`src/rtl/uart_pkg.sv`:
```
// Shared UART constants, receiver state encoding and baud arithmetic.
package uart_pkg;

    localparam int PARITY_NONE = 0;
    localparam int PARITY_EVEN = 1;
    localparam int PARITY_ODD  = 2;

    typedef enum logic [2:0] {
        WAIT_IDLE = 3'd0,
        IDLE      = 3'd1,
        START     = 3'd2,
        DATA      = 3'd3,
        PARITY    = 3'd4,
        STOP      = 3'd5
    } rx_state_t;

    function automatic int cycles_per_bit(input int clk_freq, input int baud_rate);
        return clk_freq / baud_rate;
    endfunction

endpackage

```
`src/rtl/fifo_sync.sv`:
```
// Single-clock first-word-fall-through FIFO with occupancy count.
module fifo_sync #(
    parameter int DEPTH = 16,
    parameter int WIDTH = 10
) (
    input  logic                       clk,
    input  logic                       srst,
    input  logic                       wr_en,
    input  logic [WIDTH-1:0]           wr_data,
    input  logic                       rd_en,
    output logic [WIDTH-1:0]           rd_data,
    output logic                       rd_valid,
    output logic                       full,
    output logic [$clog2(DEPTH+1)-1:0] count
);
    localparam int AW = $clog2(DEPTH);
    localparam int CW = $clog2(DEPTH+1);

    logic [WIDTH-1:0] mem [DEPTH];
    logic [AW-1:0]    wr_ptr_reg, rd_ptr_reg, rd_ptr_next;
    logic [CW-1:0]    count_reg, count_next;
    logic [WIDTH-1:0] head_reg;
    logic             pop, push, bypass;

    assign pop         = rd_en && (count_reg != '0);
    assign push        = wr_en && ((count_reg != CW'(DEPTH)) || pop);
    assign rd_ptr_next = pop ? rd_ptr_reg + 1'b1 : rd_ptr_reg;
    // The written word becomes the new head only when nothing older remains.
    assign bypass      = push && ((count_reg == '0) || ((count_reg == CW'(1)) && pop));

    always_comb begin
        count_next = count_reg;
        if (push && !pop) begin
            count_next = count_reg + 1'b1;
        end else if (pop && !push) begin
            count_next = count_reg - 1'b1;
        end
    end

    always_ff @(posedge clk) begin
        if (push) begin
            mem[wr_ptr_reg] <= wr_data;
        end
    end

    always_ff @(posedge clk) begin
        if (srst) begin
            wr_ptr_reg <= '0;
            rd_ptr_reg <= '0;
            count_reg  <= '0;
            head_reg   <= '0;
        end else begin
            if (push) begin
                wr_ptr_reg <= wr_ptr_reg + 1'b1;
            end
            rd_ptr_reg <= rd_ptr_next;
            count_reg  <= count_next;
            head_reg   <= bypass ? wr_data : mem[rd_ptr_next];
        end
    end

    assign rd_valid = (count_reg != '0);
    assign rd_data  = rd_valid ? head_reg : '0;
    assign full     = (count_reg == CW'(DEPTH));
    assign count    = count_reg;

endmodule

```
`src/rtl/uart_rx_fifo.sv`:
```
// Configurable UART receiver; each frame is queued with its parity/framing flags.
module uart_rx_fifo
    import uart_pkg::*;
#(
    parameter int CLK_FREQ    = 12_000_000,
    parameter int BAUD_RATE   = 38_400,
    parameter int DATA_BITS   = 8,
    parameter int PARITY_MODE = 1,
    parameter int STOP_BITS   = 1,
    parameter int FIFO_DEPTH  = 16
) (
    input  logic                            sysclk,
    input  logic                            rst,
    input  logic                            uart_txd_in,
    output logic [DATA_BITS-1:0]            rd_data,
    output logic                            rd_perr,
    output logic                            rd_ferr,
    output logic                            rd_valid,
    input  logic                            rd_ready,
    output logic [$clog2(FIFO_DEPTH+1)-1:0] count,
    output logic                            overflow,
    input  logic                            clear_err
);
    localparam int CYCLES_PER_BIT = cycles_per_bit(CLK_FREQ, BAUD_RATE);
    localparam int SAMPLE_POINT   = CYCLES_PER_BIT / 2;
    localparam int TW             = $clog2(CYCLES_PER_BIT);
    localparam int BW             = $clog2(DATA_BITS+1);

    logic                 sync1_reg, rxs_reg;
    rx_state_t            state_reg, state_next;
    logic [TW-1:0]        tick_reg, tick_next;
    logic [BW-1:0]        bitcnt_reg, bitcnt_next;
    logic [DATA_BITS-1:0] shift_reg, shift_next;
    logic                 perr_reg, perr_next, ferr_reg, ferr_next;
    logic                 overflow_reg;
    logic                 tick_zero, frame_done, parity_exp, fifo_full, pop, drop;
    logic [DATA_BITS+1:0] fifo_rd;

    assign tick_zero  = (tick_reg == '0);
    assign parity_exp = (PARITY_MODE == PARITY_ODD) ? ~^shift_reg : ^shift_reg;

    always_comb begin
        state_next  = state_reg;
        tick_next   = tick_reg;
        bitcnt_next = bitcnt_reg;
        shift_next  = shift_reg;
        perr_next   = perr_reg;
        ferr_next   = ferr_reg;
        frame_done  = 1'b0;
        case (state_reg)
            WAIT_IDLE: if (rxs_reg) state_next = IDLE;
            IDLE: begin
                if (!rxs_reg) begin
                    tick_next  = TW'(SAMPLE_POINT - 1);
                    state_next = START;
                end
            end
            START: begin
                if (!tick_zero) begin
                    tick_next = tick_reg - 1'b1;
                end else if (rxs_reg) begin
                    state_next = IDLE;
                end else begin
                    tick_next   = TW'(CYCLES_PER_BIT - 1);
                    bitcnt_next = '0;
                    perr_next   = 1'b0;
                    ferr_next   = 1'b0;
                    state_next  = DATA;
                end
            end
            DATA: begin
                if (!tick_zero) begin
                    tick_next = tick_reg - 1'b1;
                end else begin
                    shift_next = {rxs_reg, shift_reg[DATA_BITS-1:1]};
                    tick_next  = TW'(CYCLES_PER_BIT - 1);
                    if (bitcnt_reg == BW'(DATA_BITS - 1)) begin
                        bitcnt_next = '0;
                        state_next  = (PARITY_MODE != PARITY_NONE) ? PARITY : STOP;
                    end else begin
                        bitcnt_next = bitcnt_reg + 1'b1;
                    end
                end
            end
            PARITY: begin
                if (!tick_zero) begin
                    tick_next = tick_reg - 1'b1;
                end else begin
                    perr_next  = (rxs_reg != parity_exp);
                    tick_next  = TW'(CYCLES_PER_BIT - 1);
                    state_next = STOP;
                end
            end
            STOP: begin
                if (!tick_zero) begin
                    tick_next = tick_reg - 1'b1;
                end else begin
                    tick_next = TW'(CYCLES_PER_BIT - 1);
                    if (!rxs_reg) ferr_next = 1'b1;
                    // Leave at mid-stop so a back-to-back start edge is not missed.
                    if (bitcnt_reg == BW'(STOP_BITS - 1)) begin
                        frame_done = 1'b1;
                        state_next = ferr_next ? WAIT_IDLE : IDLE;
                    end else begin
                        bitcnt_next = bitcnt_reg + 1'b1;
                    end
                end
            end
            default: state_next = WAIT_IDLE;
        endcase
    end

    always_ff @(posedge sysclk) begin
        if (rst) begin
            sync1_reg  <= 1'b1;
            rxs_reg    <= 1'b1;
            state_reg  <= WAIT_IDLE;
            tick_reg   <= '0;
            bitcnt_reg <= '0;
            shift_reg  <= '0;
            perr_reg   <= 1'b0;
            ferr_reg   <= 1'b0;
        end else begin
            sync1_reg  <= uart_txd_in;
            rxs_reg    <= sync1_reg;
            state_reg  <= state_next;
            tick_reg   <= tick_next;
            bitcnt_reg <= bitcnt_next;
            shift_reg  <= shift_next;
            perr_reg   <= perr_next;
            ferr_reg   <= ferr_next;
        end
    end

    assign pop  = rd_valid && rd_ready;
    assign drop = frame_done && fifo_full && !pop;

    always_ff @(posedge sysclk) begin
        if (rst) begin
            overflow_reg <= 1'b0;
        end else if (drop) begin
            overflow_reg <= 1'b1;
        end else if (clear_err) begin
            overflow_reg <= 1'b0;
        end
    end

    fifo_sync #(
        .DEPTH (FIFO_DEPTH),
        .WIDTH (DATA_BITS + 2)
    ) u_fifo (
        .clk      (sysclk),
        .srst     (rst),
        .wr_en    (frame_done),
        .wr_data  ({ferr_next, perr_reg, shift_reg}),
        .rd_en    (rd_ready),
        .rd_data  (fifo_rd),
        .rd_valid (rd_valid),
        .full     (fifo_full),
        .count    (count)
    );

    assign rd_data  = fifo_rd[DATA_BITS-1:0];
    assign rd_perr  = fifo_rd[DATA_BITS];
    assign rd_ferr  = fifo_rd[DATA_BITS+1];
    assign overflow = overflow_reg;

endmodule

```
`config.mk`:
```
export PLATFORM = asap7
export DESIGN_NAME = uart_rx_fifo
export DESIGN_NICKNAME = d
export VERILOG_FILES = /design/src/rtl/uart_pkg.sv /design/src/rtl/fifo_sync.sv /design/src/rtl/uart_rx_fifo.sv
export SDC_FILE = /design/constraint.sdc
export NUM_CORES = 1
export LEC_CHECK = 0
export ABC_CLOCK_PERIOD_IN_PS = 1250
export BUFFER_PORTS_ARGS = -buffer_cell BUFx2_ASAP7_75t_R
export CORE_ASPECT_RATIO = 1.25
export CORE_MARGIN = 1
export CORE_UTILIZATION = 65
export CORNER = WC
export DETAILED_ROUTE_END_ITERATION = 10
export PLACE_DENSITY = 0.94
export SLEW_MARGIN = 15
export SYNTH_ARGS = -nofsm -noshare
export SYNTH_HDL_FRONTEND = slang
export SYNTH_HIERARCHICAL = 1
export SYNTH_MINIMUM_KEEP_SIZE = 0
export SYNTH_SLANG_ARGS = --single-unit
```
`constraint.sdc`:
```
# times in ps, capacitances in fF
create_clock -name sysclk -period 1250 [get_ports sysclk]
set_clock_uncertainty 15 [all_clocks]
set_input_delay 250 -clock sysclk [delete_from_list [all_inputs] [get_ports sysclk]]
set_output_delay 250 -clock sysclk [all_outputs]
set_load 1 [all_outputs]
```
### Word level (Yosys, flattened, before mapping)

Memory sizes are Yosys's and may differ from the RTL's.
Index checks and enable logic that the tools add are counted.

| storage, ports and cells | value |
|---|---|
| flip-flop bits (word level) | 52 |
| logic and storage cells | 116 |
| memory bits (writable) | 160 |
| memories | 1 |
| input port bits | 5 |

Memory list:

| name | depth | width | rd ports | clocked after Yosys merged registers in | write ports | line | RTL |
|---|---|---|---|---|---|---|---|
| u_fifo.mem | 16 | 10 | 1 | 0 | 1 | fifo_sync.sv:19 | `logic [WIDTH-1:0] mem [DEPTH];` |

| cells by class | value |
|---|---|
| mux-type cells | 46 |
| equal/unequal tests | 21 |
| add/subtract/negate cells | 6 |
| reduce and logical (&&, ||, !) cells | 29 |

Operators with widths:

| operator | number |
|---|---|
| 9-bit two-way mux | 4 |
| 4-bit two-way mux | 7 |
| 9-bit one-hot mux with 3 select lines | 1 |
| 3-bit two-way mux | 8 |
| 10-bit two-way mux | 2 |
| 2-bit inequality test (second input constant) | 10 |
| 3-bit one-hot mux with 6 select lines | 1 |
| 1-bit two-way mux | 17 |
| 4-bit by 1-bit adder with 4-bit output (second input constant) | 3 |
| 4-bit one-hot mux with 3 select lines | 1 |
| 5-bit two-way mux | 2 |
| 9-bit zero test | 1 |
| 9-bit by 1-bit subtractor with 9-bit output (second input constant) | 1 |
| 1-bit logical AND | 8 |
| 8-bit AND reduction | 1 |
| 8-bit XOR reduction | 1 |
| 3-bit by 2-bit == test with 1-bit output (second input constant) | 2 |
| 3-bit == test (second input constant) | 2 |
| 6-bit AND reduction | 1 |
| 2-bit nonzero test | 3 |
| 3-bit nonzero test | 2 |
| 5-bit by 1-bit adder with 5-bit output (second input constant) | 1 |
| 5-bit by 1-bit == test with 1-bit output (second input constant) | 1 |
| 5-bit == test (second input constant) | 1 |
| 18 further kinds | 21 |

### Longest topological paths before layout

Gate-level depths: netlist of run 1.

| logic depth | value |
|---|---|
| depth after elaboration | 9 |
| depth in mapped cells | 12 |
| gate-level depth less buffers | 10 |

### Cells and area by module

The synthesis of run 1 kept the hierarchy.

By module, submodules not included:

| module | area an instance (um^2) | sequential area each (um^2) | cells each | times used |
|---|---|---|---|---|
| fifo_sync | 135.142 | 53.363 | 1,046 | 1 |
| uart_rx_fifo | 27.352 | 8.456 | 221 | 1 |

### Least setup slack after synthesis of run 1

Ideal clock, no wire load.

| timing path | value |
|---|---|
| kind | input-to-reg |
| start point | in rd_ready |
| end point | reg u_fifo.head_reg[8] |
| data arrival time | 613.8 ps |
| data required time | 1,224.9 ps |
| setup slack | 611.1 ps |
| library setup time | 10.1 ps |
| stages on the path | 9 |
| cell sequence | INVx2 -> BUFx2 -> OAI21x1 -> AND3x1 -> BUFx6f -> NAND2x1 -> AO32x1 -> OA211x2 -> OR3x1 |

| between the ends | value |
|---|---|
| word-level cells in the longest chain between the ends | 5 |
| elaborated cells on any way between the ends | 9 |
| classes of those cells | mux: 2; reduce/logical: 6; memory: 1 |

Ends and longest elaborated chain:

| item | line | RTL |
|---|---|---|
| start, declared | uart_rx_fifo.sv:19 | `input logic rd_ready,` |
| 1-bit logical AND * | fifo_sync.sv:25 | `assign pop = rd_en && (count_reg != '0);` |
| branches (longest 3 deep; another with memory 16 x 10 bit) | -- |  |
| 10-bit two-way mux * | fifo_sync.sv:58 | `head_reg <= bypass ? wr_data : mem[rd_ptr_next];` |
| end signal, assigned | fifo_sync.sv:58 |  |
| end, declared | fifo_sync.sv:22 | `logic [WIDTH-1:0] head_reg;` |

Every way passes the cells marked *.
A chain may end at the register's enable or synchronous reset.

### Final worst setup path of run 1

| timing path | value |
|---|---|
| start point | reg u_fifo.count_reg[1], in the netlist u_fifo/count[1] |
| end point | out rd_valid |

| between the ends | value |
|---|---|
| word-level cells in the longest chain between the ends | 1 |

Ends and longest elaborated chain:

| item | line | RTL |
|---|---|---|
| start, declared | fifo_sync.sv:21 | `logic [CW-1:0] count_reg, count_next;` |
| start signal, assigned | fifo_sync.sv:57 | `count_reg <= count_next;` |
| 5-bit nonzero test | fifo_sync.sv:62 | `assign rd_valid = (count_reg != '0);` |
| end, declared | uart_rx_fifo.sv:18 | `output logic rd_valid,` |

No other way between the ends.

==> results.md, run 1 <==
* Status: finished, final reports clean
* Share of the synthesized area in compound gates (AO/OA/AOI/OAI) at between 20 and 30%
* CP Max Fanout at 24
* Num ports at 22
* Largest net degree at the start of global routing at between 50 and 60
* XOR/XNOR share of the synthesized area at under 10%
* Async set or reset register ratio after synthesis at 0%
* Area grow syn2layout at 2.82%
* CP required at roughly 990 ps
* Slew of the pin with the lowest slew margin at roughly 260 ps
* Crit path kind: flip-flop to output pin
* Slew headroom at 18.0%
* Synth warnings at 33
* Main combinational cell family by area after synthesis: compound AO/OA/AOI/OAI gates
* Post-Place Cell Area at 160 um^2
* Clock Root Buffer: BUFx4
* Placer Congestion at between 0.6 and 0.7
* # diodes at 0
* PwrDens at 3370 nW/um^2
* Core Rows at 65
* Final setup margin at 441 ps
* Vias in the first global route at 10279
* M4 wire length at 356 um
* Final slew viol count at 0
* Final Hold Viols at 0
* Vias at about 11000
* Syn_nets at 1272
* Setup violators final at 0
* DRT M2 WL at between 1000 and 1500 um
* Final min period at between 800 and 900 ps
* Worst skew pair latency at around 140 ps
* Seq/Total Area, Yosys at a little under two fifths
* Grt total ovfl at 0
* Worst EP arrival at between 500 and 600 ps
* Mean Syn Cell Area at between 0.1 and 0.15 um^2
* Global-route wire length before repair at 5210 um
* # port buffers at 21
* Layout cell share with drive strength beyond 1 at around a fifth
* DRC at 0
* Max reg flops at between 150 and 200
* Post-synthesis register bit count at approximately 210
* Vias per cell at roughly 8.3
* Htree depth at 1
* Hold WS at 56.3 ps
* Fraction of the mapped netlist area in simple logic gates at 24.0%
* Core area at ~250 um^2
* Final WL at around 3300 um
* Post-synth top flop: DFFHQNx1
* M3 wire len at roughly 1800 um
* Max VDD drop at approximately 1.5 mV
* RSZ-0062 raised after global routing: false
* Leak Pwr at roughly 2200 nW
* Worst-path clk slew at about 24 ps
* Hpwl dp at between 2000 and 2500 um
* CTS Hold Bufs at 0
* Total power at ~560 uW
* Gr usage total at around an eighth
* Crit. End Element: output pin
* Distinct cell type count after synthesis at 47
* Fin area at between 150 and 200 um^2
* Die Width at between 15 and 20 um
* Adder-Cell Fraction of Synth Area at 0%
* CTS tree: built
* CTS Sinks at ~210
* Die area at ~320 um^2
* Number of max-cap violations at 0
* WL/cell at between 2 and 2.5 um
* CP startpoint kind: flip-flop
* PostCTS Resize Cnt at 0
* Clk buf depth at 3
* Hold WC Path Type: flip-flop to flip-flop
* Post-Syn Instances at between 1000 and 1500
* Initial core utilization at about two thirds
* TritonRoute pass-1 iters at 6
* DP Worst Slack at about 400 ps
* Final ANT Viol Nets at 0
* Tcrit/Tclk final at between 60% and 70%
* Die Y-Extent at roughly 20 um
* Num CTS Buffers at 25
* Setup_tns at 0 ps
* F_max at 1.24 GHz
* Cell area after synthesis at roughly 160 um^2
* Post-CTS Setup Bufs at 0
* 1st-iter DRT viols at 370
* Total Nets Final at roughly 1200
placed cells by master, fill, tap and decap left out, types with 3 or more instances in the layout:
| master | count |
|---|---|
| AO21x1 | 233 |
| DFFHQNx1 | 211 |
| NOR2x1 | 180 |
| INVx1 | 57 |
| AND3x1 | 53 |
| NAND2x1 | 53 |
| BUFx2 | 50 |
| OR3x1 | 45 |
| AND2x2 | 36 |
| OA21x2 | 29 |
| OAI22x1 | 27 |
| OR2x2 | 25 |
| OA211x2 | 24 |
| OAI21x1 | 23 |
| AO32x1 | 23 |
| BUFx8 | 22 |
| AOI22x1 | 18 |
| AND4x1 | 13 |
| XNOR2x2 | 13 |
| AOI21x1 | 12 |
| AOI211x1 | 9 |
| OA33x2 | 9 |
| AO222x2 | 9 |
| OA22x2 | 8 |
| BUFx4f | 7 |
| OR4x1 | 6 |
| BUFx10 | 5 |
| AO221x1 | 4 |
| BUFx3 | 4 |
| AO22x1 | 3 |
| NOR3x1 | 3 |
| BUFx4 | 3 |
| AND2x4 | 3 |
through the flow:
step	util (%)	instances
2_1_floorplan	-	1267
3_3_place_gp	64.4	1319
3_5_place_dp	64.7	1325
4_1_cts	67.4	1370
5_1_grt	67.5	1374
6_report	67.5	1374
worst paths after layout:
check	from	end	slack, ps	depth (start not counted)
worst min-delay path	sync1_reg	rxs_reg	56	1
worst max register to register	tick_reg[0]	u_fifo/mem[5][1]	471	11
worst max-delay path	u_fifo/count[1]	rd_valid	441	3
worst min register to register	sync1_reg	rxs_reg	56	1
final cells by class:
cell class                 instances  area, um^2
multi-input combinational        878        88.2
fill                            1134        80.3
sequential                       212        61.8
clock buffer                      44        6.56
timing repair buffer              48        3.86
tap                              130        3.79
inverter                          61        2.78
clock inverter                     1      0.0729
cells in the mapped netlist (25+ instances only):
cell	instances	area, um^2
AND3x1	53	4.64
INVx1	57	2.49
NAND2x1	53	4.64
BUFx2	83	6.05
OR3x1	45	3.94
DFFHQNx1	212	61.8
AO21x1	233	20.4
OAI22x1	27	3.94
NOR2x1	180	15.7
OR2x2	25	2.19
AND2x2	36	3.15
OA21x2	29	2.96
where the power goes:
| group | leakage, nW | switching (mW) | internal [mW] |
|---|---|---|---|
| Combinational | 1380 | 0.125 | 0.111 |
| Sequential | 675 | 0.0157 | 0.176 |
| Clock | 122 | 0.0554 | 0.0772 |
| Total | 2170 | 0.196 | 0.364 |
metal layers:
metal | vias up | GRT usage (%) | part of all wire, %
M2 | 6064 | 26.5 | 33
M6 | 2 | 0 | 0
M3 | 877 | 28.1 | 54
M7 | - | 0 | 0
M1 | 4359 | - | -
M5 | 2 | 2.84 | 3.0
M4 | 107 | 1.99 | 11
worst max-delay path: stages, from the launching register on:
cell      delay, ps
DFFHQNx1        124
AND5x2          153
INVx1            71
BUFx2            51
cells by family (layout without fill, tap and decap cells):
kind of cell / count (synthesis) / in the layout
AO/OA/AOI/OAI: 435 / 435
XOR/XNOR: 15 / 15
buffers and inverters: 177 / 154
flip-flops: 212 / 212
AND/OR/NAND/NOR: 428 / 428
Note: power is estimated with default switching activity, not from simulation.
==> run 2: changes to the inputs <==
--- a/config.mk
+++ b/config.mk
@@ -5,14 +5,14 @@
 export SDC_FILE = /design/constraint.sdc
 export NUM_CORES = 1
 export LEC_CHECK = 0
-export ABC_CLOCK_PERIOD_IN_PS = 1250
+export ABC_CLOCK_PERIOD_IN_PS = 720
 export BUFFER_PORTS_ARGS = -buffer_cell BUFx2_ASAP7_75t_R
 export CORE_ASPECT_RATIO = 1.25
 export CORE_MARGIN = 1
-export CORE_UTILIZATION = 65
+export CORE_UTILIZATION = 57
 export CORNER = WC
 export DETAILED_ROUTE_END_ITERATION = 10
-export PLACE_DENSITY = 0.94
+export PLACE_DENSITY = 0.89
 export SLEW_MARGIN = 15
 export SYNTH_ARGS = -nofsm -noshare
 export SYNTH_HDL_FRONTEND = slang
==> constraint.sdc (replaced) <==
# times in ps, capacitances in fF
create_clock -name sysclk -period 720 [get_ports sysclk]
set_clock_uncertainty 15 [all_clocks]
set_input_delay 144 -clock sysclk [delete_from_list [all_inputs] [get_ports sysclk]]
set_output_delay 144 -clock sysclk [all_outputs]
set_load 1 [all_outputs]
==> results.md, run 2 (same netlist as run 1, synthesis figures left out) <==
* RSZ-0062 raised after global routing: false
* Final WL at 3340 um (+0.12%)
* Clock Root Buffer: BUFx4
* Setup violators final at 0 (unchanged)
* M3 wire len at 1720 um (-4.2%)
* Switch Pwr at 351 uW (+79%)
* CP Max Fanout at 20 (-17%)
* CP required at 838 ps (-147 ps)
* Grt total ovfl at 0 (unchanged)
* Worst-path clk slew at 24 ps (about the same)
* Layout cell share with drive strength beyond 1 at 22.3% (+0.87 points)
* R2R depth at 11 (unchanged)
* Worst R2R End: u_fifo/mem[3][5]
* M4 wire length at 418 um (+17%)
* Die area at 357 um^2 (+12%)
* WL/cell at 2.39 um (-1.5%)
* CTS Sinks at 212 (unchanged)
* Vias per cell at 8.30 (about the same)
* Max VDD drop at 2.45 mV (+68%)
* Hpwl dp at 2250 um (-2.1%)
* DRT M2 WL at 1130 um (+3.8%)
* Largest net degree at the start of global routing at 55 (-6.8%)
* Total Nets Final at 1246 (+1.2%)
* Setup slack, reg-to-reg at 23 ps (-448 ps)
* Sw Share at 35.3% (+0.40 points)
* Placer Congestion at 0.605 (-3.5%)
* Most frequent cells in the layout: AO21x1 (233), DFFHQNx1 (211), NOR2x1 (180)
* Worst EP arrival at 815 ps (+271 ps)
* Setup_tns at 0 ps (unchanged)
* Core area at 281 um^2 (+13%)
* Num CTS Buffers at 26 (+4.0%)
* CTS Hold Bufs at 0 (unchanged)
* Leading cell type in the layout, fill and taps excluded: AO21x1
* Crit. End Element: flip-flop
* Area grow syn2layout at 3.69%
* Seq pwr share at 32.4% (-1.8 points)
* Final min period at 697 ps
* Vias in the first global route at 10329 (+0.49%)
* Leak Pwr at 2190 nW (+0.67%)
* # diodes at 0 (unchanged)
* Comb power frac at 44.3% (+2.1 points)
* Tcrit/Tclk final at roughly 97%
* TritonRoute pass-1 iters at 4 (-2)
* Fin area at 168 um^2 (+0.85%)
* Htree depth at 1 (unchanged)
* Gr usage total at 11.0% (-1.4 points)
* Vias at 11585 (+1.5%)
* Clk network pwr share at 23.3% (-0.3 points)
* Die Y-Extent at 20.9 um (+6.1%)
* CTS tree: built
* Worst reg2reg path startpoint: tick_reg[5]
* Layout filler cell count at 1324 (+17%)
* DRC at 0 (unchanged)
* Final ANT Viol Nets at 0 (unchanged)
* Core Rows at 69 (+6.2%)
* Worst skew pair latency at 146 ps (+4 ps)
* Final slew viol count at 0 (unchanged)
* 1st-iter DRT viols at 303 (-18%)
* Critical path destination: u_fifo/mem[3][5]
* F_max at 1.44 GHz
* CP startpoint kind: flip-flop
* Slew headroom at 20.6% (+2.6 points)
* Max reg flops at 160 (unchanged)
* # port buffers at 21 (unchanged)
* Global-route wire length before repair at 5240 um (+0.63%)
* Number of max-cap violations at 0 (unchanged)
* Status: finished, final reports clean
* Num ports at 22 (unchanged)
* Crit path kind: flip-flop to flip-flop
* Slew of the pin with the lowest slew margin at 254 ps (-8.46 ps)
* Clk buf depth at 3 (unchanged)
* Worst setup path start: tick_reg[5]
* Post-Place Cell Area at 161 um^2 (+0.94%)
* Hold WC Path Type: input port to flip-flop
* Initial core utilization at 57.9% (-7.8 points)
* Final Hold Viols at 0 (unchanged)
* Internal Pwr Total at 640 uW (+76%)
* PwrDens at 5890 nW/um^2 (+75%)
* Die Width at 17.1 um (+5.9%)
run 2: power groups by stage:
stage / Clock (mW) / Sequential [mW] / Combinational (mW)
after floorplan: 0 / 0.328 / 0.391
after global placement: 0 / 0.331 / 0.427
after detailed placement: 0 / 0.331 / 0.431
after CTS: 0.231 / 0.322 / 0.433
after global routing: 0.240 / 0.323 / 0.456
final: 0.232 / 0.322 / 0.440
run 2: layout make-up:
type	instances	area, um^2	share of cell area [%]
repair buffers	62	4.94	2.93
flip-flops and latches	212	61.8	36.7
multi-input cells	878	88.2	52.3
inverters	61	2.78	1.65
clock buffers	45	6.74	4.00
well taps	138	4.02	2.39
run 2: repair_timing:
item | CTS | global route
resized for setup | 0 | 1
setup buffers | 0 | 0
setup endpoints to repair | 0 | 5
run 2: worst min path at each step:
| stage | from | cells after the start | end | slack (ps) |
|---|---|---|---|---|
| 4_1_cts | uart_txd_in | 2 | sync1_reg | 15 |
| 6_report | uart_txd_in | 2 | sync1_reg | 18 |
| 5_1_grt | uart_txd_in | 2 | sync1_reg | 8 |
| 3_3_place_gp | sync1_reg | 1 | rxs_reg | 54 |
| 3_5_place_dp | sync1_reg | 1 | rxs_reg | 57 |
| 2_1_floorplan | sync1_reg | 1 | rxs_reg | 52 |
run 2: through the flow:
step	worst slack (ps)	utilization [%]	hold WS, ps	instances	total power, mW
6_report	23.2	60.0	17.8	1396	0.993
4_1_cts	20.3	59.9	15.3	1394	0.985
5_1_grt	10.7	60.0	8.47	1396	1.02
3_3_place_gp	68.6	57.5	53.6	1349	0.758
2_1_floorplan	90.9	-	52.4	1267	0.718
3_5_place_dp	51.7	57.5	56.5	1349	0.762
run 2: critical path, stage by stage (launching register included):
cell and delay, ps:
DFFHQNx1 102, AND4x2 73, AND3x2 50, AND4x1 68, INVx1 42, AOI21x1 26, BUFx3 55, AND3x1 61
AND3x1 43, BUFx3 62, NOR2x1 34, AO21x1 38
run 2: layer usage:
| metal | track usage (%) | share of wire, % | vias to the layer above |
|---|---|---|---|
| M2 | 24.8 | 34 | 6216 |
| M5 | 1.99 | 2.2 | 4 |
| M4 | 2.03 | 13 | 82 |
| M1 | - | - | 4388 |
| M3 | 24.0 | 51 | 893 |
| M6 | 0 | 0.030 | 2 |
| M7 | 0.0794 | 0.060 | - |
==> run 3: changes to the inputs <==
--- a/config.mk
+++ b/config.mk
@@ -13,6 +13,7 @@
 export CORNER = WC
 export DETAILED_ROUTE_END_ITERATION = 10
 export PLACE_DENSITY = 0.89
+export RECOVER_POWER = 50
 export SLEW_MARGIN = 15
 export SYNTH_ARGS = -nofsm -noshare
 export SYNTH_HDL_FRONTEND = slang
==> results.md, run 3 (same netlist as run 1, synthesis figures left out) <==
* Crit. End Element: flip-flop
* Final WL at 3350 um (+0.12%)
* Gr usage total at 11.0% (unchanged)
* Setup violators final at 0 (unchanged)
* Tcrit/Tclk final at 96.0% (-0.77 points)
* CTS Hold Bufs at 0 (unchanged)
* Setup_tns at 0 ps (unchanged)
* Worst skew pair latency at 146 ps (about the same)
* Clk buf depth at 3 (unchanged)
* Clock Root Buffer: BUFx4
* Layout cell share with drive strength beyond 1 at 22.1% (-0.16 points)
* Final slew viol count at 0 (unchanged)
* RSZ-0062 raised after global routing: false
* Slew of the pin with the lowest slew margin at 254 ps (+0.272 ps)
* CTS Sinks at 212 (unchanged)
* Most frequent cells in the layout: AO21x1 (233), DFFHQNx1 (211), NOR2x1 (180)
* Hold WS at 18.7 ps (+0.879 ps)
* Die area at 357 um^2 (unchanged)
* Hpwl dp at 2250 um (unchanged)
* Vias at 11664 (+0.68%)
* Final Hold Viols at 0 (unchanged)
* Placer Congestion at 0.605 (unchanged)
* Worst EP arrival at 809 ps (-6 ps)
* Total power at 991 uW (-0.23%)
* Core area at 281 um^2 (unchanged)
* Global-route wire length before repair at 5240 um (unchanged)
* # port buffers at 21 (unchanged)
* DRC at 0 (unchanged)
* Die Y-Extent at 20.9 um (unchanged)
* Worst-path clk slew at 24 ps (about the same)
* Die Width at 17.1 um (unchanged)
* Area grow syn2layout at 3.49%
* # diodes at 0 (unchanged)
* Num CTS Buffers at 26 (unchanged)
* Initial core utilization at 57.9% (unchanged)
* Number of max-cap violations at 0 (unchanged)
* Slew headroom at 20.6% (-0.085 points)
* Status: finished, final reports clean
* Vias per cell at 8.36 (+0.68%)
* Leading cell type in the layout, fill and taps excluded: AO21x1
* PostCTS Resize Cnt at 0 (unchanged)
* Htree depth at 1 (unchanged)
* Largest net degree at the start of global routing at 55 (unchanged)
* 1st-iter DRT viols at 290 (-4.3%)
* CTS tree: built
* Hold WC Path Type: input port to flip-flop
* CP required at 838 ps (about the same)
* PwrDens at 5890 nW/um^2 (about the same)
* Final min period at 691 ps (-5.54 ps)
* Max reg flops at 160 (unchanged)
* Crit path kind: flip-flop to flip-flop
* Leak Pwr at 2180 nW (-0.48%)
* Total Nets Final at 1246 (unchanged)
* CP Max Fanout at 20 (unchanged)
* TritonRoute pass-1 iters at 4 (unchanged)
* Vias in the first global route at 10329 (unchanged)
* CP startpoint kind: flip-flop
* Max VDD drop at 2.45 mV (about the same)
* Post-CTS Setup Bufs at 0 (unchanged)
* F_max at 1.45 GHz (+0.80%)
* Final ANT Viol Nets at 0 (unchanged)
* Grt total ovfl at 0 (unchanged)
* Core Rows at 69 (unchanged)
* WL/cell at 2.40 um (+0.12%)
* Num ports at 22 (unchanged)
## run 3: cell count changes in the layout (fill, tap and decap cells not counted)
cell    previous run  this run
INVx4              2         1
BUFx2             50        57
AND5x1             2         3
BUFx3             15         8
INVx1             57        58
AND5x2             2         1
## run 3: layout make-up
cell class,instances,area [um^2]
clock buffers,45,6.74
fillers,1328,113
inverters,61,2.74
multi-input cells,878,88.0
flip-flops and latches,212,61.8
well taps,138,4.02
repair buffers,62,4.84
## run 3: path summary, 6_finish.rpt
path	startpoint	end	slack (ps)	cells past startpoint
setup / recovery	tick_reg[5]	u_fifo/mem[0][5]	29	10
hold / removal	uart_txd_in	sync1_reg	19	2
setup reg to reg	tick_reg[5]	u_fifo/mem[0][5]	29	10
hold reg to reg	sync1_reg	rxs_reg	56	1
## run 3: critical path: stages (launching register included)
cell and delay, ps:
DFFHQNx1 102, AND4x2 72, AND3x2 49, AND4x1 68, INVx1 41, AOI21x1 26, BUFx3 56, AND5x1 68
BUFx2 86, NOR2x1 39, AO21x1 39
## run 3: per-layer routing
metal	global-route usage [%]	wire (um)	part of all wire (%)
M7	0.0794	2	0.060
M6	0	0	0
M5	1.99	72	2.2
M4	2.03	424	13
M3	24.0	1720	51
M2	24.8	1130	34
## run 3: power breakdown
group	leakage, nW	switching, mW	internal (mW)	total (mW)
registers	675	0.0156	0.306	0.322
clock network	123	0.0960	0.135	0.231
logic	1380	0.238	0.198	0.438
total	2180	0.350	0.639	0.991
## run 3: metrics by stage
| stage | std cells | cell area [um^2] | worst slack (ps) | util (%) |
|---|---|---|---|---|
| after global routing | 1396 | 168 | 12.3 | 59.9 |
| after CTS | 1394 | 168 | 20.3 | 59.9 |
| after floorplan | 1267 | 162 | 90.9 | - |
| after global placement | 1349 | 161 | 68.6 | 57.5 |
| final | 1396 | 168 | 28.7 | 59.9 |
| after detailed placement | 1349 | 161 | 51.7 | 57.5 |
